$ cat config.mk
export PLATFORM = ihp-sg13g2
export DESIGN_NAME = vga_timing_generator
export DESIGN_NICKNAME = d
export VERILOG_FILES = /design/src/rtl/vga_timing_generator.sv
export SDC_FILE = /design/constraint.sdc
export NUM_CORES = 1
export LEC_CHECK = 0
export BUFFER_PORTS_ARGS = -buffer_cell sg13g2_buf_2
export CAP_MARGIN = 20
export CORE_MARGIN = 25
export CORE_UTILIZATION = 50
export DETAILED_ROUTE_END_ITERATION = 8
export GPL_ROUTABILITY_DRIVEN = 0
export GPL_TIMING_DRIVEN = 1
export PLACE_DENSITY = 0.78
export SLEW_MARGIN = 20
export SYNTH_ARGS = -nofsm -noshare
export SYNTH_HDL_FRONTEND = slang
export SYNTH_SLANG_ARGS = --single-unit
$ cat constraint.sdc
create_clock -name Pixelclock -period 2.4 [get_ports Pixelclock]
set_input_delay 0.72 -clock Pixelclock [delete_from_list [all_inputs] [get_ports Pixelclock]]
set_output_delay 0.72 -clock Pixelclock [all_outputs]
set_load 0.01 [all_outputs]
$ cat src/rtl/vga_timing_generator.sv
// Raster timing generator: HSYNC/VSYNC, display enable, active-area X/Y
// and line/frame start strobes, all decoded from next-state counters.
module vga_timing_generator #(
  parameter int   H_VISIBLE = 640,
  parameter int   H_FRONT   = 16,
  parameter int   H_SYNC    = 96,
  parameter int   H_BACK    = 48,
  parameter int   V_VISIBLE = 480,
  parameter int   V_FRONT   = 10,
  parameter int   V_SYNC    = 2,
  parameter int   V_BACK    = 33,
  parameter logic HSYNC_POL = 1'b0,
  parameter logic VSYNC_POL = 1'b0,
  parameter int   CNT_W     = 10
) (
  input  logic             Pixelclock,
  input  logic             reset,
  input  logic             enable,
  input  logic             restart,
  output logic             HSYNC,
  output logic             VSYNC,
  output logic             display_enable,
  output logic [CNT_W-1:0] X,
  output logic [CNT_W-1:0] Y,
  output logic             line_start,
  output logic             frame_start
);

  localparam int H_TOTAL =
    H_VISIBLE + H_FRONT + H_SYNC + H_BACK;
  localparam int V_TOTAL =
    V_VISIBLE + V_FRONT + V_SYNC + V_BACK;

  localparam logic [CNT_W-1:0] H_LAST =
    CNT_W'(H_TOTAL - 1);
  localparam logic [CNT_W-1:0] V_LAST =
    CNT_W'(V_TOTAL - 1);
  localparam logic [CNT_W-1:0] H_VIS =
    CNT_W'(H_VISIBLE);
  localparam logic [CNT_W-1:0] V_VIS =
    CNT_W'(V_VISIBLE);
  localparam logic [CNT_W-1:0] HS_BEG =
    CNT_W'(H_VISIBLE + H_FRONT);
  localparam logic [CNT_W-1:0] HS_END =
    CNT_W'(H_VISIBLE + H_FRONT + H_SYNC);
  localparam logic [CNT_W-1:0] VS_BEG =
    CNT_W'(V_VISIBLE + V_FRONT);
  localparam logic [CNT_W-1:0] VS_END =
    CNT_W'(V_VISIBLE + V_FRONT + V_SYNC);

  logic [CNT_W-1:0] r_h;
  logic [CNT_W-1:0] r_v;
  logic [CNT_W-1:0] w_h_nxt;
  logic [CNT_W-1:0] w_v_nxt;
  logic             w_hs_act;
  logic             w_vs_act;
  logic             w_de;
  logic             w_h_zero;
  logic             w_v_zero;

  always_comb begin
    w_h_nxt = r_h;
    w_v_nxt = r_v;
    if (enable) begin
      if (restart) begin
        w_h_nxt = '0;
        w_v_nxt = '0;
      end else if (r_h == H_LAST) begin
        w_h_nxt = '0;
        if (r_v == V_LAST) begin
          w_v_nxt = '0;
        end else begin
          w_v_nxt = r_v + CNT_W'(1);
        end
      end else begin
        w_h_nxt = r_h + CNT_W'(1);
      end
    end
  end

  // Outputs decode the next position so they never lag the counters.
  assign w_hs_act = (w_h_nxt >= HS_BEG) &&
                    (w_h_nxt < HS_END);
  assign w_vs_act = (w_v_nxt >= VS_BEG) &&
                    (w_v_nxt < VS_END);
  assign w_de     = (w_h_nxt < H_VIS) &&
                    (w_v_nxt < V_VIS);
  assign w_h_zero = (w_h_nxt == '0);
  assign w_v_zero = (w_v_nxt == '0);

  always_ff @(posedge Pixelclock or negedge reset) begin
    if (!reset) begin
      r_h            <= H_LAST;
      r_v            <= V_LAST;
      HSYNC          <= ~HSYNC_POL;
      VSYNC          <= ~VSYNC_POL;
      display_enable <= 1'b0;
      X              <= '0;
      Y              <= '0;
      line_start     <= 1'b0;
      frame_start    <= 1'b0;
    end else begin
      r_h            <= w_h_nxt;
      r_v            <= w_v_nxt;
      HSYNC          <= w_hs_act ? HSYNC_POL
                                 : ~HSYNC_POL;
      VSYNC          <= w_vs_act ? VSYNC_POL
                                 : ~VSYNC_POL;
      display_enable <= w_de;
      X              <= w_de ? w_h_nxt : '0;
      Y              <= w_de ? w_v_nxt : '0;
      line_start     <= enable && w_h_zero;
      frame_start    <= enable && w_h_zero &&
                        w_v_zero;
    end
  end

endmodule

After elaboration in Yosys (flattened, before gate mapping)
Cells that the tools add are included.
Storage, ports and cells
  bits in registers: 45
  bits of input ports: 4
  logic and storage cells: 37
Cells by class
  add/subtract/negate cells: 2
  order comparisons: 6
  eq/ne operators: 2
  mux-type cells: 11
  reduce and logical (&&, ||, !) cells: 7
Operators by type and width (count)
  $mux 10: 9
  $add 10x1->10 const B: 2
  $eq 10x10->1 const B: 2
  $logic_not 10->1: 2
  $lt 10x10->1 const B: 2
  $lt 10x9->1 const B: 2
  $ge 10x10->1 const B: 1
  $ge 10x9->1 const B: 1
  $logic_and 1x1->1: 5
  $mux 1: 2

Longest topological paths before layout
Gate-level depths: netlist (run 1).
  depth in word-level cells: 8
  mapped depth: 10
  mapped depth without buffers: 7

Least setup slack after synthesis (run 1)
OpenSTA, ideal clock, no wires.
  path kind: input to register
  start point: in enable
  end point: reg Y[2]
  library setup time: 136 ps
  arrival: 1666 ps
  data required time: 2264 ps
  path slack: 599 ps
  stages on the path: 8
  path buffers: 2
  path through: buf_1 nand2b_1 or3_1 a221oi_1 or4_1 buf_2 nand2_2 nor3_1
On the way
  word-level cells in the longest chain between the ends: 4
  elaborated cells between the ends (all ways): 6
  classes of those cells: 2 x order compare; 3 x mux; 1 x reduce/logical
Ends and longest elaborated chain
  start, declared: line 18  | input logic enable,
  $mux 10: line 64  | if (enable) begin
  $lt 10x10->1 / $lt 10x9->1 (equally long branches): line 86, 87
  $logic_and 1x1->1: line 86  | assign w_de = (w_h_nxt < H_VIS) &&
  $mux 10 *: line 111  | Y <= w_de ? w_v_nxt : '0;
  end signal, assigned: line 111
  end, declared: line 24  | output logic [CNT_W-1:0] Y,
Every way passes the cells marked *; elsewhere a longest branch is shown, timed or not.

Worst setup path after layout (run 1)
  start point: in enable
  end point: reg Y[1]
Same word-level chain as after synthesis.

==> run summary, run 1 <==
RSZ-0062 raised after global routing = no
post-route ant nets = 0
largest net degree at the start of global routing = 9
cells after synthesis = 259
cell row count = 24
Pleak = 245 nW
Wirelength per Cell = 26.4 µm
fillers = 476
Metal2 wire length = 4.02 mm
initial core utilization = 51.4%
delay-heaviest family, CP = simple AND/OR/NAND/NOR gates
vias in the first global route = 2003
max-fanout violation count = 0
Data arrival, critical path = 2.11 ns
CTS root buf = buf_4
Critical-path top delay cell = and4_1
Worst Hold Launch = r_h[3]$_DFF_PN1_
Clock Skew = 0.00527 ns
Setup crit start kind = primary input
setup tns final = 0 ns
vias per cell = 6.75
total number of H-tree levels = 3
Tapcell Cnt = 0
GR Util Metal3 = 8.75%
Power Density = 327 mW/mm²
via count = 2073
gr usage total = 5.74%
Pwr Total = 1.53 mW
CTS buffer count = 9
Core Box Area = 0.00836 mm²
I/O pin count = 29
Tightest Hold Check Type = flop to flop
TritonCTS clock tree = done
Metal4 Use GR = 0.255%
Clock Path Buffers = 2
Worst Path Buf+Inv = 3
Slew headroom = 85.7%
FF-to-FF Start = r_h[0]$_DFF_PN1_
cell mode on critical path = buf_1
crit-path cells = buf_2, buf_1, nand2b_1, nor2_1, nand3_1, xnor2_1, and4_1, buf_1, nor3_2
VDD IR-drop max = 0.00169 V
cells on worst reg2reg path = 8
first-pass GRT wire length = 12.9 mm
final WL = 8.11 mm
DP Wirelength = 6.29 mm
Ys Warns = 1
Hold WS = 0.375 ns
Pre-antenna DRT Iters = 4
CTS resizes = 0
die area = 0.0204 mm²
area delta synth->final = 9.11%
Clock Latency Late Sink = 0.23 ns
Final setup viols = 0
initial antenna violation count = 0
Post-Syn Area = 0.00430 mm²
Max Fclk = 500 MHz
Setup Crit Path Kind = primary input to flop
Mean Syn Cell Area = 16.6 µm²
Die Y = 143 µm
critical path data required time = 2.51 ns
crit path launch = enable
fin crit share = 83.3%
drt initial violations = 116
DR WL Metal4 = 511 µm
share of cells above drive strength 1 = 16.0%
grt ovf = 0
Post-CTS Hold Fix Bufs = 0
nature of the critical path endpoint = flop
Reg-to-Reg End = Y[1]$_DFF_PN0_
Seq/Total Area, Yosys = 50.1%
Synth Register Bits = 44
Diodes inserted = 0
Netlist cell types = 32
FF-to-FF setup slack = 0.44 ns
outcome = completed
Metal2 Usage GRT = 14.6%
Max Slew Vio Count = 0
clk slew on worst S/H paths = 0.05 ns
CP endpoint = Y[1]$_DFF_PN0_
Period minus WS final = 2.00 ns
critical path depth = 9
Crit path largest cell delay = 0.33 ns
Final nets = 309
Post-Synthesis Net Count = 263
WL Metal3 = 3.58 mm
final-report hold violation count = 0
GRT busiest layer = Metal2
Max-Cap Viols = 0
drc violations = 0
worst slew pin tran = 0.359 ns
PortBufs = 27
CP max FO = 8
post-CTS setup buffer count = 0
Die Wd = 143 µm
# clock sinks = 44
[layer usage]
layer / part of all wire, % / vias up
Metal4: 6.3 / 0
Metal5: 0 / -
Metal2: 50 / 944
Metal1: - / 1041
Metal3: 44 / 88
[Yosys cell counts, drive strengths merged]
cell / n / area [µm²]
nand3: 20 / 181
a21o: 8 / 102
dfrbpq: 44 / 2160
nor4: 11 / 142
or2: 4 / 36.3
nor2: 29 / 210
inv: 20 / 109
o21ai: 7 / 63.5
nand2b: 6 / 54.4
a22oi: 1 / 10.8
and3: 3 / 38.1
xnor2: 1 / 14.5
nor3: 25 / 299
or4: 4 / 58.1
nor2b: 1 / 9.07
nand3b: 4 / 50.8
and4: 6 / 87.1
and2: 10 / 90.7
buf: 16 / 180
nand2: 12 / 90.7
a221oi: 7 / 102
a21oi: 11 / 99.8
mux2: 2 / 36.3
tielo: 1 / 7.26
or3: 4 / 50.8
nand4: 2 / 21.8
[state kept, by name, summed over array words and instances, names as in the netlist]
name and flops:
HSYNC 1, frame_start 1, X 10, line_start 1, r_v 10, Y 9
r_h 10, display_enable 1, VSYNC 1
[worst min-delay path by stage]
stage / to / slack (ns) / cells after the start
final: r_h[3]$_DFF_PN1_ / 0.37 / 2
after global routing: r_h[3]$_DFF_PN1_ / 0.41 / 2
after CTS: r_h[3]$_DFF_PN1_ / 0.38 / 2
after detailed placement: r_h[3]$_DFF_PN1_ / 0.37 / 2
after global placement: r_h[3]$_DFF_PN1_ / 0.34 / 2
after floorplan: r_h[3]$_DFF_PN1_ / 0.32 / 2
[through the flow]
step           utilization [%]  instances  worst slack [ns]  instance area, µm²
6_report                  56.1        307             0.402                4690
5_1_grt                   56.1        307             0.262                4690
4_1_cts                   56.1        307             0.427                4690
3_5_place_dp              54.3        294             0.186                4540
3_3_place_gp              54.3        294             0.265                4540
2_1_floorplan                -        259             0.599                4300
[where the power goes]
group	internal (mW)	switching, mW
clock network	0.143	0.158
registers	1.05	0.0283
logic	0.0643	0.0888
total	1.26	0.275
[tightest hold or removal path, delay by kind of cell (launching register included)]
kind | cells | cell delay (ns)
AO/OA/AOI/OAI | 1 | 0.10
buffers and inverters | 1 | 0.04
flip-flops | 1 | 0.20
[cell families (layout without fill, tap and decap cells)]
family	after synthesis	in the layout	synth area share, %
other	1	1	0.169
buffers and inverters	36	84	6.71
AOI/OAI and AO/OA	34	34	8.78
and+or+nand+nor	141	141	33.0
muxes	2	2	0.844
xor gates and xnor gates	1	1	0.338
DFF	44	44	50.1
[area by class of cell]
| class | instances | area, µm² | share of cell area [%] |
|---|---|---|---|
| sequential | 44 | 2160 | 45.9 |
| multi-input combinational | 178 | 1850 | 39.4 |
| timing repair buffer | 51 | 419 | 8.93 |
| clock buffer | 9 | 131 | 2.78 |
| inverter | 20 | 109 | 2.32 |
| clock inverter | 4 | 21.8 | 0.464 |
| tie | 1 | 7.26 | 0.155 |
[placed cells by master (no fill, tap or decap), drive strengths merged]
cell type,synthesis,final
buf,16,60
dfrbpq,44,44
nor2,29,29
nor3,25,25
inv,20,24
nand3,20,20
nand2,12,12
a21oi,11,11
nor4,11,11
and2,10,10
a21o,8,8
o21ai,7,7
a221oi,7,7
nand2b,6,6
and4,6,6
or2,4,4
or4,4,4
nand3b,4,4
or3,4,4
and3,3,3
mux2,2,2
nand4,2,2
a22oi,1,1
nor2b,1,1
xnor2,1,1
tielo,1,1
(Power assumes the default switching activity.)
==> run 2: changes to the inputs <==
Settings changed: PLACE_DENSITY 0.78 to 0.8.
Clock period 2.4 ns to 1.71 ns, I/O delays scaled along.
==> run summary, run 2 (same netlist as run 1, synthesis figures left out) <==
via count = 2104
outcome = completed
die area = 0.0204 mm²
total number of H-tree levels = 3
Final setup viols = 0
DP Wirelength = 6.60 mm
Pwr Total = 2.16 mW
gr usage total = 5.88%
VDD IR-drop max = 0.00387 V
Slew headroom = 90.2%
fillers = 461
max-fanout violation count = 0
clk slew on worst S/H paths = 0.04 ns
FF-to-FF setup slack = 0.09 ns
critical path data required time = 1.83 ns
Comb pwr share = 10.2%
Design Area, Final = 0.00490 mm²
Core Box Area = 0.00836 mm²
Data arrival, critical path = 1.74 ns
post-layout worst setup margin = 0.0883 ns
PortBufs = 27
initial antenna violation count = 0
Post-CTS Hold Fix Bufs = 0
Diodes inserted = 0
Max Slew Vio Count = 0
first-pass GRT wire length = 13.0 mm
Reg-to-Reg End = X[4]$_DFF_PN0_
Final nets = 333
Clock Skew = 0.0104 ns
CTS root buf = buf_4
Critical-path top delay cell = or4_1
drt initial violations = 123
clock network fraction of total power = 19.6%
CTS buffer count = 9
final WL = 8.34 mm
vias in the first global route = 2058
Crit path largest cell delay = 0.29 ns
Largest regs = X x10, r_h x10, r_v x10
CP max FO = 8
Setup Crit Path Kind = flop to flop
Die Y = 143 µm
cell row count = 24
most common cell after layout, fill and taps aside = dfrbpq_1
drc violations = 0
vias per cell = 6.36
most frequent cells in the layout = dfrbpq_1 (44), buf_1 (40), buf_2 (32), nor2_1 (29), inv_1 (24)
largest net degree at the start of global routing = 9
Pleak = 237 nW
FF-to-FF Start = r_h[6]$_DFF_PN0_
initial core utilization = 51.4%
area delta synth->final = 14.0%
Worst Hold Launch = r_h[3]$_DFF_PN1_
Tapcell Cnt = 0
sw power = 0.386 mW
Pre-antenna DRT Iters = 4
Setup crit start kind = flop
Wirelength per Cell = 25.2 µm
final core occ = 58.6%
Sw Ratio = 17.9%
cells on worst reg2reg path = 7
Power Density = 441 mW/mm²
nature of the critical path endpoint = flop
Sequential Power Share = 70.2%
final-report hold violation count = 0
Hold Path Depth = 2
Tightest Hold Check Type = flop to flop
I/O pin count = 29
Period minus WS final = 1.62 ns
# clock sinks = 44
post-route ant nets = 0
Die Wd = 143 µm
fin crit share = 94.8%
crit path launch = r_h[6]$_DFF_PN0_
hold endpoint = r_h[3]$_DFF_PN1_
share of cells above drive strength 1 = 17.5%
Max-Cap Viols = 0
Internal Power = 1.77 mW
Clock Latency Late Sink = 0.24 ns
crit-path cells = or4_1, nor3_1, nand3_1, mux2_1, and4_1, buf_4, nor3_2
worst slew pin tran = 0.246 ns
Max Fclk = 617 MHz
Area after DPL = 0.00473 mm²
TritonCTS clock tree = done
grt ovf = 0
Clock Path Buffers = 2
DP Worst Slack = -0.0260 ns
run 2: repair_timing:
| item | in CTS | in global routing |
|---|---|---|
| setup buffers | 0 | 1 |
| endpoints found under the hold margin | 0 | 0 |
| endpoints found under the setup margin | 0 | 19 |
| gates resized for setup | 0 | 3 |
run 2: layout make-up:
type,count,area [µm²],area share [%]
Clock inverter,4,21.8,0.444
Tie cell,1,7.26,0.148
Clock buffer,9,131,2.66
Inverter,20,109,2.22
Sequential cell,44,2160,44.0
Timing Repair Buffer,75,624,12.7
Multi-Input combinational cell,178,1850,37.8
run 2: metrics by stage:
stage | hold slack [ns] | instances | TNS [ns]
6_report | 0.351 | 331 | 0
5_1_grt | 0.387 | 331 | -0.00991
4_1_cts | 0.356 | 330 | 0
3_5_place_dp | 0.343 | 317 | -0.0542
3_3_place_gp | 0.341 | 317 | -0.00735
2_1_floorplan | 0.318 | 259 | 0
run 2: worst max path at each step:
stage | end | slack (ns)
floorplan | Y[2]$_DFF_PN0_ | 0.12
finish | X[4]$_DFF_PN0_ | 0.09
detailed placement | VSYNC$_DFF_PN1_ | -0.03
global placement | X[8]$_DFF_PN0_ | -0.004
CTS | X[5]$_DFF_PN0_ | 0.04
global route | X[5]$_DFF_PN0_ | -0.006
run 2: critical path, delay by kind of cell (launching register included):
kind / cells / cell delay, ns
AND/OR/NAND/NOR: 5 / 0.91
flip-flops: 1 / 0.23
multiplexers: 1 / 0.17
buffers and inverters: 1 / 0.19
run 2: power groups by stage:
stage          Sequential (mW)  Combinational [mW]  Clock, mW
4_1_cts                   1.52               0.223      0.430
2_1_floorplan             1.53               0.119          0
5_1_grt                   1.52               0.246      0.480
3_5_place_dp              1.53               0.223          0
3_3_place_gp              1.53               0.216          0
6_report                  1.52               0.220      0.423
run 2: routing by layer:
| metal | global-route usage (%) | vias to the layer above | routed length (µm) |
|---|---|---|---|
| Metal5 | 0 | - | 0 |
| Metal4 | 0.139 | 0 | 358 |
| Metal3 | 8.77 | 61 | 3510 |
| Metal2 | 15.4 | 961 | 4470 |
| Metal1 | - | 1082 | - |
==> run 3: changes to the inputs <==
Settings changed: CELL_PAD_IN_SITES_DETAIL_PLACEMENT set to 1, CELL_PAD_IN_SITES_GLOBAL_PLACEMENT set to 1, CORE_UTILIZATION 50 to 42, GPL_TIMING_DRIVEN 1 to 0, PLACE_DENSITY 0.8 to 0.83.
==> run summary, run 3 (same netlist as run 1, synthesis figures left out) <==
vias in the first global route = 2282
Tapcell Cnt = 0
Pleak = 287 nW
footprint of the multi-input gates = 0.00189 mm²
share of cells above drive strength 1 = 23.4%
cells on worst reg2reg path = 9
delay-heaviest family, CP = simple AND/OR/NAND/NOR gates
fillers = 690
largest net degree at the start of global routing = 9
Setup crit start kind = flop
CTS buffer count = 9
final core occ = 52.2%
clk slew on worst S/H paths = 0.04 ns
Final nets = 344
initial core utilization = 43.6%
fin crit share = 94.1%
max-fanout violation count = 0
post-route ant nets = 0
Hold Path Depth = 1
area delta synth->final = 19.6%
critical path depth = 9
post-layout worst setup margin = 0.101 ns
Die Wd = 151 µm
worst slew pin tran = 0.243 ns
Max-Cap Viols = 0
most frequent cells in the layout = buf_1 (40), dfrbpq_1 (39), buf_2 (33), nor2_1 (27), inv_1 (24)
nature of the critical path endpoint = flop
Data arrival, critical path = 1.72 ns
Tightest Hold Check Type = flop to flop
Max Fclk = 621 MHz
Slew headroom = 90.3%
I/O pin count = 29
CTS root buf = buf_4
Setup Crit Path Kind = flop to flop
# clock sinks = 44
Power Density = 426 mW/mm²
Pre-antenna DRT Iters = 4
PortBufs = 27
Wirelength per Cell = 28.9 µm
Clock Latency Late Sink = 0.23 ns
Diodes inserted = 0
Max Slew Vio Count = 0
initial antenna violation count = 0
FF/Latch Area = 0.00216 mm²
die area = 0.0229 mm²
Die Y = 151 µm
drc violations = 0
final WL = 9.89 mm
Final setup viols = 0
Period minus WS final = 1.61 ns
critical path data required time = 1.82 ns
cell mode on critical path = buf_4
Crit path largest cell delay = 0.22 ns
gr usage total = 6.25%
grt ovf = 0
crit-path cells = or4_1, buf_4, buf_8, buf_4, nor4_2, nor2_1, a221oi_1, and3_1, and4_1
Core Box Area = 0.00986 mm²
Largest regs = X x10, r_h x10, r_v x10
drt initial violations = 141
VDD IR-drop max = 0.00311 V
Clock Path Buffers = 2
outcome = completed
cell row count = 26
DP Wirelength = 7.22 mm
Worst Path Buf+Inv = 3
final-report hold violation count = 0
CP max FO = 8
via count = 2208
vias per cell = 6.46
TritonCTS clock tree = done
Critical-path top delay cell = a221oi_1
Clock Skew = 0.00674 ns
total number of H-tree levels = 3
DP Worst Slack = -0.508 ns
most common cell after layout, fill and taps aside = buf_1
first-pass GRT wire length = 15.7 mm
-- run 3: changes by cell type in the layout (fill, tap and decap cells not counted), moves of 2 or more --
cell / previous run / this run
buf_8: 0 / 5
buf_4: 12 / 17
dfrbpq_2: 0 / 5
nor2_2: 0 / 2
nor2_1: 29 / 27
dfrbpq_1: 44 / 39
-- run 3: path summary, 6_finish.rpt --
path	to	slack [ns]	from
max in group asynchronous	X[5]$_DFF_PN0_	0.63	reset
worst max-delay path	VSYNC$_DFF_PN1_	0.10	r_h[0]$_DFF_PN1_
worst min register to register	r_h[0]$_DFF_PN1_	0.34	r_h[0]$_DFF_PN1_
min in group asynchronous	r_h[8]$_DFF_PN1_	0.77	reset
worst max register to register	VSYNC$_DFF_PN1_	0.10	r_h[0]$_DFF_PN1_
worst min-delay path	r_h[0]$_DFF_PN1_	0.34	r_h[0]$_DFF_PN1_
-- run 3: per-stage QoR --
step | instances | total power [mW] | TNS (ns) | instance area [µm²] | hold WS [ns]
4_1_cts | 330 | 2.19 | 0 | 4980 | 0.357
3_3_place_gp | 286 | 1.74 | -4.67 | 4550 | 0.340
2_1_floorplan | 259 | 1.65 | 0 | 4300 | 0.318
6_report | 342 | 2.19 | 0 | 5140 | 0.343
3_5_place_dp | 306 | 1.76 | -9.11 | 4690 | 0.350
5_1_grt | 342 | 2.29 | -0.0104 | 5140 | 0.368
-- run 3: worst reg2reg max path, stage by stage (launching register included) --
cell and delay, ns:
dfrbpq_2 0.21, or4_1 0.21, buf_4 0.10, buf_8 0.08, buf_4 0.10, nor4_2 0.17, nor2_1 0.10, a221oi_1 0.22
and3_1 0.18, and4_1 0.13
-- run 3: area by class of cell --
class                      count  share of cell area (%)
sequential                    44                    42.1
multi-input combinational    178                    36.7
timing repair buffer          70                    12.3
buffer                        16                    3.70
clock buffer                   9                    2.54
inverter                      20                    2.12
clock inverter                 4                   0.423
tie                            1                   0.141
-- run 3: routing by layer --
metal,up-vias,routed length [µm],track usage [%]
Metal4,5,562,0.473
Metal5,-,38,0
Metal1,1112,-,-
Metal3,76,4290,9.68
Metal2,1015,5000,15.6
-- run 3: report_power, final --
part / switching [mW] / internal (mW)
logic: 0.136 / 0.105
registers: 0.0382 / 1.48
clock network: 0.230 / 0.200
total: 0.404 / 1.79
-- run 3: timing repair --
item | 4_1_cts | 5_1_grt
pin swaps | 6 | 7
endpoints found under the setup margin | 20 | 20
hold endpoints to repair | 0 | 0
hold buffers | 0 | 0
gates cloned | 0 | 0
setup buffers | 11 | 12
resized for setup | 16 | 17
